$ cat src/rtl/timing_sequencer.sv
// ---------------------------------------------------------------------------
// timing_sequencer
//
// Instruction phase sequencer for a simple control unit. It steps through the
// fetch (T0), decode (T1), execute (T2) and optional indirect-operand (T3)
// phases, owns the instruction register and the program counter, and parks in
// a HALT state when the halt opcode is decoded.
//
// Ports
//   clk        : single clock, all state changes on its rising edge
//   rst_n      : asynchronous active-low reset
//   mem_data   : memory read data, captured as the instruction word in T0
//   mem_ready  : memory handshake, current memory phase completes this cycle
//   pcadd_en   : PC increment request, honoured only on the T0 exit edge
//   selpc      : PC load (jump) request, honoured only on the last-phase exit
//   resume     : leaves HALT on the next edge
//   T0..T3     : registered one-hot phase strobes (all low in HALT)
//   instr      : instruction register
//   modebits   : instr[31:30]
//   opcode     : instr[29:24]
//   pc         : program counter, the memory address during T0
//   halted     : registered, high while in HALT
//   mode_err   : sticky flag for the illegal addressing mode 2'b11
// ---------------------------------------------------------------------------
module timing_sequencer #(
  parameter int         PC_W    = 8,
  parameter logic [5:0] HALT_OP = 6'b111111
) (
  input  logic            clk,
  input  logic            rst_n,
  input  logic [31:0]     mem_data,
  input  logic            mem_ready,
  input  logic            pcadd_en,
  input  logic            selpc,
  input  logic            resume,
  output logic            T0,
  output logic            T1,
  output logic            T2,
  output logic            T3,
  output logic [31:0]     instr,
  output logic [1:0]      modebits,
  output logic [5:0]      opcode,
  output logic [PC_W-1:0] pc,
  output logic            halted,
  output logic            mode_err
);

  typedef enum logic [2:0] {
    S_T0   = 3'd0,
    S_T1   = 3'd1,
    S_T2   = 3'd2,
    S_T3   = 3'd3,
    S_HALT = 3'd4
  } state_t;

  localparam logic [1:0] MODE_INDIRECT = 2'b10;
  localparam logic [1:0] MODE_ILLEGAL  = 2'b11;

  state_t state;
  state_t state_next;

  // Edge qualifiers: the fetch completes when T0 sees mem_ready, and the
  // instruction completes at the exit of its final phase (T2 for direct
  // modes, T3 for the indirect mode).
  logic fetch_done;
  logic last_done;
  logic is_indirect;

  assign modebits    = instr[31:30];
  assign opcode      = instr[29:24];
  assign is_indirect = (modebits == MODE_INDIRECT);

  assign fetch_done = (state == S_T0) && mem_ready;
  assign last_done  = ((state == S_T2) && mem_ready && !is_indirect) ||
                      ((state == S_T3) && mem_ready);

  // Next-state selection; mode 2'b11 falls through the direct path, which
  // makes it sequence exactly like mode 2'b00.
  always_comb begin
    state_next = state;
    case (state)
      S_T0: begin
        if (mem_ready) state_next = S_T1;
      end
      S_T1: begin
        if (opcode == HALT_OP) state_next = S_HALT;
        else                   state_next = S_T2;
      end
      S_T2: begin
        if (mem_ready) state_next = is_indirect ? S_T3 : S_T0;
      end
      S_T3: begin
        if (mem_ready) state_next = S_T0;
      end
      S_HALT: begin
        if (resume) state_next = S_T0;
      end
      default: state_next = S_T0;
    endcase
  end

  // Strobes and halted are registered copies of the next-state decode, so
  // they change together with the state register and carry no input paths.
  always_ff @(posedge clk or negedge rst_n) begin
    if (!rst_n) begin
      state    <= S_T0;
      T0       <= 1'b1;
      T1       <= 1'b0;
      T2       <= 1'b0;
      T3       <= 1'b0;
      halted   <= 1'b0;
      instr    <= 32'd0;
      pc       <= '0;
      mode_err <= 1'b0;
    end else begin
      state  <= state_next;
      T0     <= (state_next == S_T0);
      T1     <= (state_next == S_T1);
      T2     <= (state_next == S_T2);
      T3     <= (state_next == S_T3);
      halted <= (state_next == S_HALT);

      if (fetch_done) begin
        instr <= mem_data;
      end

      // fetch_done and last_done are mutually exclusive by state, but the
      // load is still given priority so a jump can never be lost.
      if (last_done && selpc) begin
        pc <= instr[PC_W-1:0];
      end else if (fetch_done && pcadd_en) begin
        pc <= pc + PC_W'(1);
      end

      if ((state == S_T1) && (modebits == MODE_ILLEGAL)) begin
        mode_err <= 1'b1;
      end
    end
  end

endmodule
$ cat config.mk
export PLATFORM = asap7
export DESIGN_NAME = timing_sequencer
export DESIGN_NICKNAME = d
export VERILOG_FILES = /design/src/rtl/timing_sequencer.sv
export SDC_FILE = /design/constraint.sdc
export NUM_CORES = 1
export LEC_CHECK = 0
export BUFFER_PORTS_ARGS = -buffer_cell BUFx2_ASAP7_75t_R
export CELL_PAD_IN_SITES_DETAIL_PLACEMENT = 1
export CELL_PAD_IN_SITES_GLOBAL_PLACEMENT = 2
export CORE_UTILIZATION = 32
export CORNER = TC
export CTS_CLUSTER_DIAMETER = 10
export CTS_CLUSTER_SIZE = 16
export DETAILED_ROUTE_END_ITERATION = 8
export PLACE_DENSITY = 0.88
export SLEW_MARGIN = 30
export SYNTH_ARGS = -nofsm -noshare
export SYNTH_HDL_FRONTEND = slang
export SYNTH_SLANG_ARGS = --single-unit
$ cat constraint.sdc
# times in ps, capacitances in fF
create_clock -name clk -period 320 [get_ports clk]
set_clock_uncertainty 15 [all_clocks]
set_input_delay 80 -clock clk [delete_from_list [all_inputs] [get_ports clk]]
set_output_delay 80 -clock clk [all_outputs]
set_load 2 [all_outputs]
* After elaboration in Yosys (flattened, before gate mapping)
Index checks and enable logic that the tools add are counted.
Operators by class: add/subtract/negate cells 1, reduce and logical (&&, ||, !) cells 12, multiplexer cells 9, eq/ne operators 11
Operator list (number):
- $mux 8 | 2
- $mux 3 | 5
- $pmux 3 s5 | 1
- $eq 3x2->1 const B | 4
- $add 8x1->8 const B | 1
- $logic_and 1x1->1 | 7
- $eq 3x1->1 const B | 2
- $eq 3x3->1 const B | 2
- $eq 6x6->1 const B | 1
- $logic_not 3->1 | 2
- $eq 2x2->1 const B | 2
- $mux 2 | 1
- $reduce_bool 2->1 | 1
- $logic_not 1->1 | 1
- $logic_or 1x1->1 | 1
Word-level totals: output and inout port bits 54, register bits after elaboration 49, bits of input ports 38, logic and storage cells 42

* Longest topological paths before layout
Gate-level depths: netlist of the first run.
word-level depth 6, gate-level depth with buffers 7, depth with buffers taken out 6

* Worst setup path after synthesis of the first run
OpenSTA, ideal clock, no wires.
path kind input-to-reg, start input mem_ready, end register pc[3], setup time 8.4 ps, buffers on the path 1, setup slack 59.5 ps, stages 6, required time 296.6 ps, data arrival time 237.1 ps, cells stage by stage AND4x1 -> BUFx6f -> NAND2x2 -> OR4x1 -> XNOR2x1 -> AO21x2
Between the ends: longest elaborated chain between the ends 5, elaborated cells between the ends (all ways) 9
RTL lines:
- start, declared | RTL line 32 | input logic mem_ready,
- $logic_and 1x1->1 (2 in series) | RTL line 74 | assign last_done = ((state == S_T2) && mem_ready && !is_indirect) ||
- $logic_or 1x1->1 | RTL line 74
- $logic_and 1x1->1 | RTL line 129 | if (last_done && selpc) begin
- $mux 8 / $reduce_bool 2->1 (equally long branches)
- end signal, assigned | RTL line 130 | pc <= instr[PC_W-1:0];
- end signal, assigned | RTL line 132 | pc <= pc + PC_W'(1);
- end, declared | RTL line 43 | output logic [PC_W-1:0] pc,
Several ways; a longest one is shown, not always the timed one. A chain may end at the register's enable or synchronous reset.

* Worst setup path in the final report of the first run
start register halted, end output halted
RTL lines:
- start, declared | RTL line 44 | output logic halted,
- start signal, assigned | RTL line 121 | halted <= (state_next == S_HALT);
No word-level cell between the ends.

==> results of run 1 <==
## power by group
part | switching (mW) | total, mW | internal, mW | leakage, nW
logic | 0.223 | 0.430 | 0.207 | 17.3
clock network | 0.0576 | 0.0896 | 0.0320 | 0.827
registers | 0.0682 | 0.358 | 0.290 | 8.21
total | 0.349 | 0.877 | 0.528 | 26.3
## worst register-to-register path, stage by stage (launching register included)
cell and delay (ps):
DFFASRHQNx1 81, OR4x1 52, OR3x1 42, NOR2x1 20, AO22x1 25, AO21x1 17
## what timing repair did
action / 4_1_cts / 5_1_grt
hold buffers: 1 / 0
endpoints found under the hold margin: 1 / 0
setup endpoints to repair: 0 / 0
## per-layer routing
metal | GRT usage | vias to the layer above | wire, um
M6 | 0 | 0 | 0
M7 | 0 | - | 0
M3 | 0.110 | 147 | 311
M1 | - | 930 | -
M5 | 0.0249 | 0 | 45
M4 | 0.0281 | 53 | 73
M2 | 0.130 | 1233 | 260
## sequential cells by signal, indices dropped and copies added, names as in the netlist
| register | count |
|---|---|
| mode_err | 1 |
| instr | 32 |
| T2 | 1 |
| halted | 1 |
| pc | 8 |
| T0 | 1 |
| state | 2 |
| T1 | 1 |
| T3 | 1 |
## how the worst max path moves through the flow
stage | start | end | slack, ps
after floorplan | mem_ready | pc[3] | 60
after global placement | mem_ready | pc[3] | 40
after detailed placement | mem_ready | pc[1] | 35
after CTS | halted | halted | 29
after global routing | halted | halted | 21
final | halted | halted | 34
## kinds of logic (layout without fill, tap and decap cells)
kind of cell / Yosys count / after routing / synth area share
other: 1 / 48 / 0.00134
XOR/XNOR: 2 / 2 / 0.0107
flip-flops: 48 / 48 / 0.556
AND/OR/NAND/NOR: 64 / 64 / 0.175
buffers and inverters: 70 / 158 / 0.113
AO/OA/AOI/OAI: 49 / 49 / 0.144
## cell type report
cell class	instances	area [um2]	share of cell area
Tie cell	48	2.10	0.0482
Clock inverter	2	0.160	0.00368
Sequential cell	48	18.2	0.418
Inverter	53	2.32	0.0532
Tap cell	74	2.16	0.0495
Clock buffer	6	0.569	0.0131
Multi-Input combinational cell	115	10.8	0.248
Timing Repair Buffer	97	7.26	0.167
## cell usage in the layout (no fill, tap or decap), types with 2 or more instances in the layout
cell | Yosys | routed
AND3x1 | 6 | 6
DFFASRHQNx1 | 48 | 48
BUFx3 | 2 | 3
AO21x1 | 38 | 38
AOI211x1 | 2 | 2
XNOR2x1 | 2 | 2
NAND2x1 | 2 | 2
OAI21x1 | 2 | 2
INVx1 | 53 | 53
TIEHIx1 | 1 | 48
BUFx2 | 13 | 97
NOR2x1 | 35 | 35
BUFx6f | 1 | 2
AND2x2 | 4 | 4
OR4x1 | 3 | 3
AND4x1 | 3 | 3
OR3x1 | 9 | 9
OA211x2 | 2 | 2
## cells in the mapped netlist
library cell / n / area [um2]
INVx1: 53 / 2.32
DFFASRHQNx1: 48 / 18.2
AO21x1: 38 / 3.32
NOR2x1: 35 / 3.06
BUFx2: 13 / 0.948
OR3x1: 9 / 0.787
AND3x1: 6 / 0.525
AND2x2: 4 / 0.350
AND4x1: 3 / 0.306
OR4x1: 3 / 0.306
AOI211x1: 2 / 0.350
BUFx3: 2 / 0.175
NAND2x1: 2 / 0.175
OA211x2: 2 / 0.233
OAI21x1: 2 / 0.233
XNOR2x1: 2 / 0.350
AO21x2: 1 / 0.102
AO22x1: 1 / 0.131
AO32x1: 1 / 0.117
AOI21x1: 1 / 0.117
BUFx4f: 1 / 0.117
BUFx6f: 1 / 0.146
NAND2x2: 1 / 0.146
OA21x2: 1 / 0.102
OR2x2: 1 / 0.0875
TIEHIx1: 1 / 0.0437
==> results_dict.tcl, run 1 <==
set metrics [dict create \
    final_nets 406 \
    synthCells 234 \
    path_clk_slew_ps 46 \
    holdCritPathClass "primary input to async pin" \
    die_w_um 12.1 \
    slew_headroom 0.775 \
    worstSetupPathType "flop to primary output" \
    place_area_um2 42.8 \
    path_cells "INVx1 -> BUFx2" \
    cts_inserted_buffers 5 \
    start_util 0.326 \
    cp_slowest_cell "DFFASRHQNx1" \
    cp.required_ps 225 \
    cts_setup_buffers 0 \
    area_growth_pct 33.0 \
    rsz0062_at_grt "no" \
    stdcell_count 443 \
    yosysSeqAreaShare 0.556 \
    drt-initial-drc-count 79 \
    drv_slew 0 \
    place_ws_ps 35.3 \
    cellLeakagePower_nw 26.3 \
    num_antenna_cells 0 \
    die_y_um 12.1 \
    drv_cap 0 \
    critPathMaxFanout 6 \
    yosysWarnings 1 \
    cpLargestDelayFamily "flip-flops" \
    grt_use_total 0.0591 \
    whs_ps 15.4 \
    r2r-end "pc[6]" \
    via_per_inst 5.33 \
    dr.pass1.iters 3 \
    ir_worst_vdd_mv 4.66 \
    final_area_um2 43.6 \
    clock_sinks 48 \
    fin_crit_ps 286 \
    wirelength_um 691 \
    row_count 37 \
    clock-root-buffer "BUFx2" \
    drive_gt1_frac 0.312 \
    startpoint_type "flop" \
    htreeDepth 2 \
    io_pins 92 \
    final_util 0.434 \
    period_share 0.895 \
    grt_max_degree 37 \
    final_hold_viol_count 0 \
    postRouteAntennaNets 0 \
    vias 2363 \
    cts_buffer_depth 2 \
    grt_overflow 0 \
    dpl.hpwl_um 570 \
    cp_num_cells 2 \
    cts_tree "done" \
    status "finished, final reports clean" \
    fin_setup_tns_ps 0 \
    die_area_um2 147 \
    placedCellCount 434 \
    grt_pass1_vias 2394 \
    synth_cell_type_count 26 \
    timing.critical_path.to_type "primary output" \
    rr_worst_depth 5 \
    ys_seq_elements 48 \
    core_um2 100 \
    netlist_area_um2 32.7 \
    drc_errors 0 \
    fmax_ghz 3.49 \
    cpPeakStageDelay_ps 84 \
    setup_ws_ps 33.7 \
    reg2reg_from "pc[0]" \
    setup_viol 0 \
    port_buffers 91 \
    p_per_area_nw_per_um2 20100 \
    grt_pass1_wl_um 1140 \
    wire_per_inst_um 1.56 \
    tightest_slew_ps 72.1 \
    clk-insertion-delay-late_ps 57 \
    crit_arrival_ps 191 \
    reg2reg_setup_slack_ps 51 \
    nFillCells 707 \
    ctsResizeCount 0 \
    fin_total_pwr_mw 0.877 \
    synth.avg_cell_area_um2 0.140 \
    gp_congestion 0.528 \
    cp_num_buf_inv 2 \
]
Power figures use the tool's default switching activity.
==> inputs of run 2 (changes only) <==
--- a/config.mk
+++ b/config.mk
@@ -8,6 +8,7 @@
 export BUFFER_PORTS_ARGS = -buffer_cell BUFx2_ASAP7_75t_R
 export CELL_PAD_IN_SITES_DETAIL_PLACEMENT = 1
 export CELL_PAD_IN_SITES_GLOBAL_PLACEMENT = 2
+export CORE_ASPECT_RATIO = 0.6
 export CORE_UTILIZATION = 32
 export CORNER = TC
 export CTS_CLUSTER_DIAMETER = 10
==> run 2 against run 1 <==
Net effect: flip-flop and latch count did not move; global-route usage rose by 0.40 points; cell area fell by 1.1%; first-iteration DRC count fell by 5.1%; highest routed layer unchanged; final cell count fell by 4.5%; via count rose by 2.8%; clock-buffer cell count rose by 1; worst setup slack improved by 0.50 ps; non-clock buffer count fell by 2; critical path type unchanged; die area rose by 0.91%; fmax rose by 0.17%; sequential share of layout area rose by 0.48 points.
==> results_dict.tcl, run 2 (synthesized netlist as in run 1, its figures left out) <==
set metrics [dict create \
    setup_ws_ps 34.2 \
    timing.critical_path.to_type "primary output" \
    rsz0062_at_grt "no" \
    die_area_um2 148 \
    final_common_cell "BUFx2" \
    cp.required_ps 225 \
    cts_hold_buf 0 \
    grt_pass1_vias 2455 \
    holdCritPathClass "primary input to async pin" \
    cts_buffer_depth 2 \
    clock_sinks 48 \
    die_w_um 15.1 \
    vias 2429 \
    io_pins 92 \
    reg_top3 "instr: 32 flops, pc: 8 flops, state: 2 flops" \
    path_clk_slew_ps 26 \
    htreeDepth 2 \
    drc_errors 0 \
    path_cells "INVx1 -> BUFx2" \
    gp_congestion 0.539 \
    area_growth_pct 31.5 \
    setup_viol 0 \
    cp_slowest_cell "DFFASRHQNx1" \
    cts_tree "done" \
    whs_ps 20.9 \
    regMostFlops "instr" \
    final_hold_viol_count 0 \
    multiInputGateArea_um2 10.8 \
    crit_arrival_ps 191 \
    tightest_slew_ps 140 \
    core_um2 98.4 \
    cts_inserted_buffers 5 \
    regArea_um2 18.2 \
    drive_gt1_frac 0.308 \
    final_nets 404 \
    slew_headroom 0.563 \
    drv_cap 0 \
    nFillCells 694 \
    cpPeakStageDelay_ps 80 \
    clk-insertion-delay-late_ps 58 \
    start_util 0.333 \
    startpoint_type "flop" \
    status "finished, final reports clean" \
    grt_pass1_wl_um 1190 \
    die_y_um 9.84 \
    wirelength_um 746 \
    grt_max_degree 36 \
    drt-initial-drc-count 75 \
    reg2reg_from "halted" \
    reg2reg_setup_slack_ps 47 \
    grt_use_total 0.0631 \
    period_share 0.893 \
    drv_slew 0 \
    grt_overflow 0 \
    critPathMaxFanout 6 \
    crit_start "halted" \
    worstSetupPathType "flop to primary output" \
    dpl.hpwl_um 596 \
    layout_common_cells "BUFx2, INVx1, DFFASRHQNx1, TIEHIx1, AO21x1" \
    port_buffers 91 \
    wire_per_inst_um 1.76 \
    via_per_inst 5.74 \
    fin_crit_ps 286 \
    ir_worst_vdd_mv 3.74 \
    postRouteAntennaNets 0 \
    largest_register_ffs 32 \
    ctsResizeCount 0 \
    dr.pass1.iters 4 \
    p_per_area_nw_per_um2 20800 \
    num_antenna_cells 0 \
    clock-root-buffer "BUFx4" \
    row_count 28 \
    fin_setup_tns_ps 0 \
    cellLeakagePower_nw 26.5 \
    place_ws_ps 28.8 \
    fmax_ghz 3.50 \
    cts_setup_buffers 0 \
]
[run 2: through the flow]
stage | utilization | instance area, um2 | total power [mW] | std cells
after floorplan | - | 34.8 | 0.673 | 281
final | 0.438 | 43.1 | 0.898 | 423
after CTS | 0.438 | 43.1 | 0.907 | 423
after global routing | 0.438 | 43.1 | 0.937 | 423
after global placement | 0.429 | 42.2 | 0.799 | 415
after detailed placement | 0.429 | 42.2 | 0.806 | 415
[run 2: report_power, final]
group          switching, mW  leakage (nW)  internal [mW]
combinational          0.225          17.2          0.207
clock                 0.0565          1.05         0.0458
sequential            0.0724          8.21          0.291
[run 2: worst paths after layout]
path | to | cells after the start
min in group clk | instr[19] | 2
max in group asynchronous | instr[10] | 2
worst min-delay path | instr[1] | 1
worst max-delay path | halted | 2
worst max register to register | instr[5] | 5
worst min register to register | mode_err | 2
[run 2: area by class of cell]
cell class,instances,share of cell area
timing repair buffer,95,0.166
tap,56,0.0379
tie,48,0.0487
inverter,53,0.0538
multi-input combinational,115,0.251
sequential,48,0.422
clock buffer,7,0.0183
clock inverter,1,0.00169
[run 2: critical path: cells and delay by family, from the launching register on]
family | cells | cell delay [ps]
flops | 1 | 80
buf+inv | 2 | 53
[run 2: per-layer routing]
metal	part of all wire	up-vias	wire, um	GRT usage
M1	-	927	-	-
M2	0.41	1302	308	0.142
M3	0.40	154	299	0.104
M4	0.13	46	100	0.0425
M5	0.051	0	38	0.0251
M6	0	0	0	0
M7	0	-	0	0
==> inputs of run 3 (changes only) <==
--- a/config.mk
+++ b/config.mk
@@ -11,10 +11,11 @@
 export CORE_ASPECT_RATIO = 0.6
 export CORE_UTILIZATION = 32
 export CORNER = TC
+export CTS_BUF_LIST = BUFx8_ASAP7_75t_R
 export CTS_CLUSTER_DIAMETER = 10
 export CTS_CLUSTER_SIZE = 16
 export DETAILED_ROUTE_END_ITERATION = 8
-export PLACE_DENSITY = 0.88
+export PLACE_DENSITY_LB_ADDON = 0.1
 export SLEW_MARGIN = 30
 export SYNTH_ARGS = -nofsm -noshare
 export SYNTH_HDL_FRONTEND = slang
==> run 3 against run 2 <==
Net effect: clock power grew 20%; die area unchanged; global-route usage decreased by 0.36 points; sequential power about the same; total power grew 1.5%; clock-buffer cell count fell by 1; final cell count increased by 0.24%; cell area is 0.58% higher; critical endpoint is now instr[14].
==> results_dict.tcl, run 3 (synthesized netlist as in run 1, its figures left out) <==
set metrics [dict create \
    drv_slew 0 \
    period_share 0.878 \
    grt_pass1_wl_um 1120 \
    p_int_mw 0.563 \
    final_common_cell "BUFx2" \
    grt_max_degree 36 \
    reg_top3 "instr: 32 flops, pc: 8 flops, state: 2 flops" \
    place_area_um2 42.2 \
    clkPwrFrac 0.133 \
    swShare 0.383 \
    io_pins 92 \
    cts_tree "done" \
    final_nets 405 \
    slew_headroom 0.679 \
    final_area_um2 43.3 \
    clk-insertion-delay-late_ps 48 \
    drc_errors 0 \
    regMostFlops "instr" \
    dr.pass1.iters 3 \
    reg2reg_setup_slack_ps 39 \
    final_hold_viol_count 0 \
    grt.busiest_layer "M2" \
    start_util 0.333 \
    p_per_area_nw_per_um2 21000 \
    postRouteAntennaNets 0 \
    m4_usage 0.0348 \
    setup_viol 0 \
    cpMostUsedCell "BUFx3" \
    drt-initial-drc-count 32 \
    die_y_um 9.84 \
    ir_worst_vdd_mv 4.50 \
    power_frac_comb 0.469 \
    cp_slowest_cell "DFFASRHQNx1" \
    grt_overflow 0 \
    grt_use_m2 0.136 \
    worstSetupPathType "flop to flop" \
    area_growth_pct 32.3 \
    drv_cap 0 \
    cts_hold_buf 0 \
    cp.required_ps 348 \
    fin_crit_ps 281 \
    via_per_inst 5.54 \
    clock-root-buffer "BUFx8" \
    layout_common_cells "BUFx2, INVx1, DFFASRHQNx1, TIEHIx1, AO21x1" \
    ctsResizeCount 0 \
    htreeDepth 2 \
    grtUsagem3 0.0981 \
    cts_buffer_depth 2 \
    pwr-share-seq 0.397 \
    reg2reg_from "halted" \
    drive_gt1_frac 0.304 \
    cellLeakagePower_nw 26.8 \
    core_um2 98.4 \
    dpl.hpwl_um 573 \
    grt_use_total 0.0595 \
    row_count 28 \
    fmax_ghz 3.56 \
    cts_inserted_buffers 5 \
    status "finished, final reports clean" \
    switchingPower_mw 0.349 \
    path_clk_slew_ps 17 \
    gp_congestion 0.529 \
    die_area_um2 148 \
    critPathMaxFanout 30 \
    timing.critical_path.to_type "flop" \
    grt_pass1_vias 2374 \
    startpoint_type "flop" \
    cts_setup_buffers 0 \
    crit_arrival_ps 309 \
    path_cells "AND4x1 -> BUFx3 -> BUFx3 -> NOR2x1 -> AO21x1" \
    rr_worst_depth 5 \
    port_buffers 91 \
    die_w_um 15.1 \
    tightest_slew_ps 103 \
    wire_per_inst_um 1.67 \
    num_antenna_cells 0 \
    cpPeakStageDelay_ps 76 \
    vias 2349 \
    holdCritPathClass "primary input to async pin" \
    wirelength_um 710 \
    rsz0062_at_grt "no" \
    largest_register_ffs 32 \
    fin_setup_tns_ps 0 \
    r2r-end "instr[14]" \
    clock_sinks 48 \
]
run 3: cell types whose count changed in the layout (fill, tap and decap cells not counted):
cell | previous run | this run
BUFx10 | 1 | 0
BUFx3 | 1 | 4
BUFx6f | 3 | 1
INVx1 | 53 | 55
INVx3 | 1 | 0
BUFx8 | 0 | 6
BUFx2 | 92 | 91
BUFx4 | 5 | 0
run 3: cell type report:
| cell class | count | area [um2] |
|---|---|---|
| repair buffers | 96 | 7.13 |
| multi-input cells | 115 | 10.8 |
| clock buffers | 6 | 1.05 |
| flip-flops and latches | 48 | 18.2 |
| fillers | 701 | 55.1 |
| inverters | 53 | 2.32 |
| tie cells | 48 | 2.10 |
| well taps | 56 | 1.63 |
| clock inverters | 2 | 0.0875 |
run 3: worst max-delay path by stage:
stage / cells past startpoint / slack [ps] / startpoint / end
finish: 5 / 39 / halted / instr[14]
detailed placement: 6 / 23 / mem_ready / instr[14]
floorplan: 6 / 60 / mem_ready / pc[3]
global placement: 6 / 27 / mem_ready / instr[11]
global route: 5 / 27 / halted / instr[10]
CTS: 5 / 40 / halted / instr[14]
run 3: metrics by stage:
stage               hold slack [ps]  utilization  std cells  total power, mW  setup WS (ps)
CTS                            27.3        0.440        424            0.923           40.3
detailed placement             53.9        0.429        416            0.801           22.8
finish                         25.5        0.440        424            0.912           39.0
floorplan                      38.3            -        281            0.673           59.5
global placement               53.2        0.429        416            0.798           27.0
global route                   26.4        0.440        424            0.950           27.5
run 3: power by group through the flow:
stage	clock, mW	combinational, mW	sequential [mW]
2_1_floorplan	0	0.318	0.355
3_3_place_gp	0	0.431	0.367
3_5_place_dp	0	0.434	0.367
4_1_cts	0.125	0.435	0.363
5_1_grt	0.128	0.453	0.369
6_report	0.122	0.428	0.362
run 3: per-layer routing:
layer	wire, um	vias to the layer above
M1	-	929
M2	303	1236
M3	289	127
M4	70	57
M5	47	0
M6	0	0
M7	0	-
run 3: worst max-delay path, delay by kind of cell, from the launching register on:
family | cells | cell delay [ps]
AO/OA/AOI/OAI | 1 | 25
AND/OR/NAND/NOR | 2 | 70
buffers and inverters | 2 | 81
flip-flops | 1 | 76
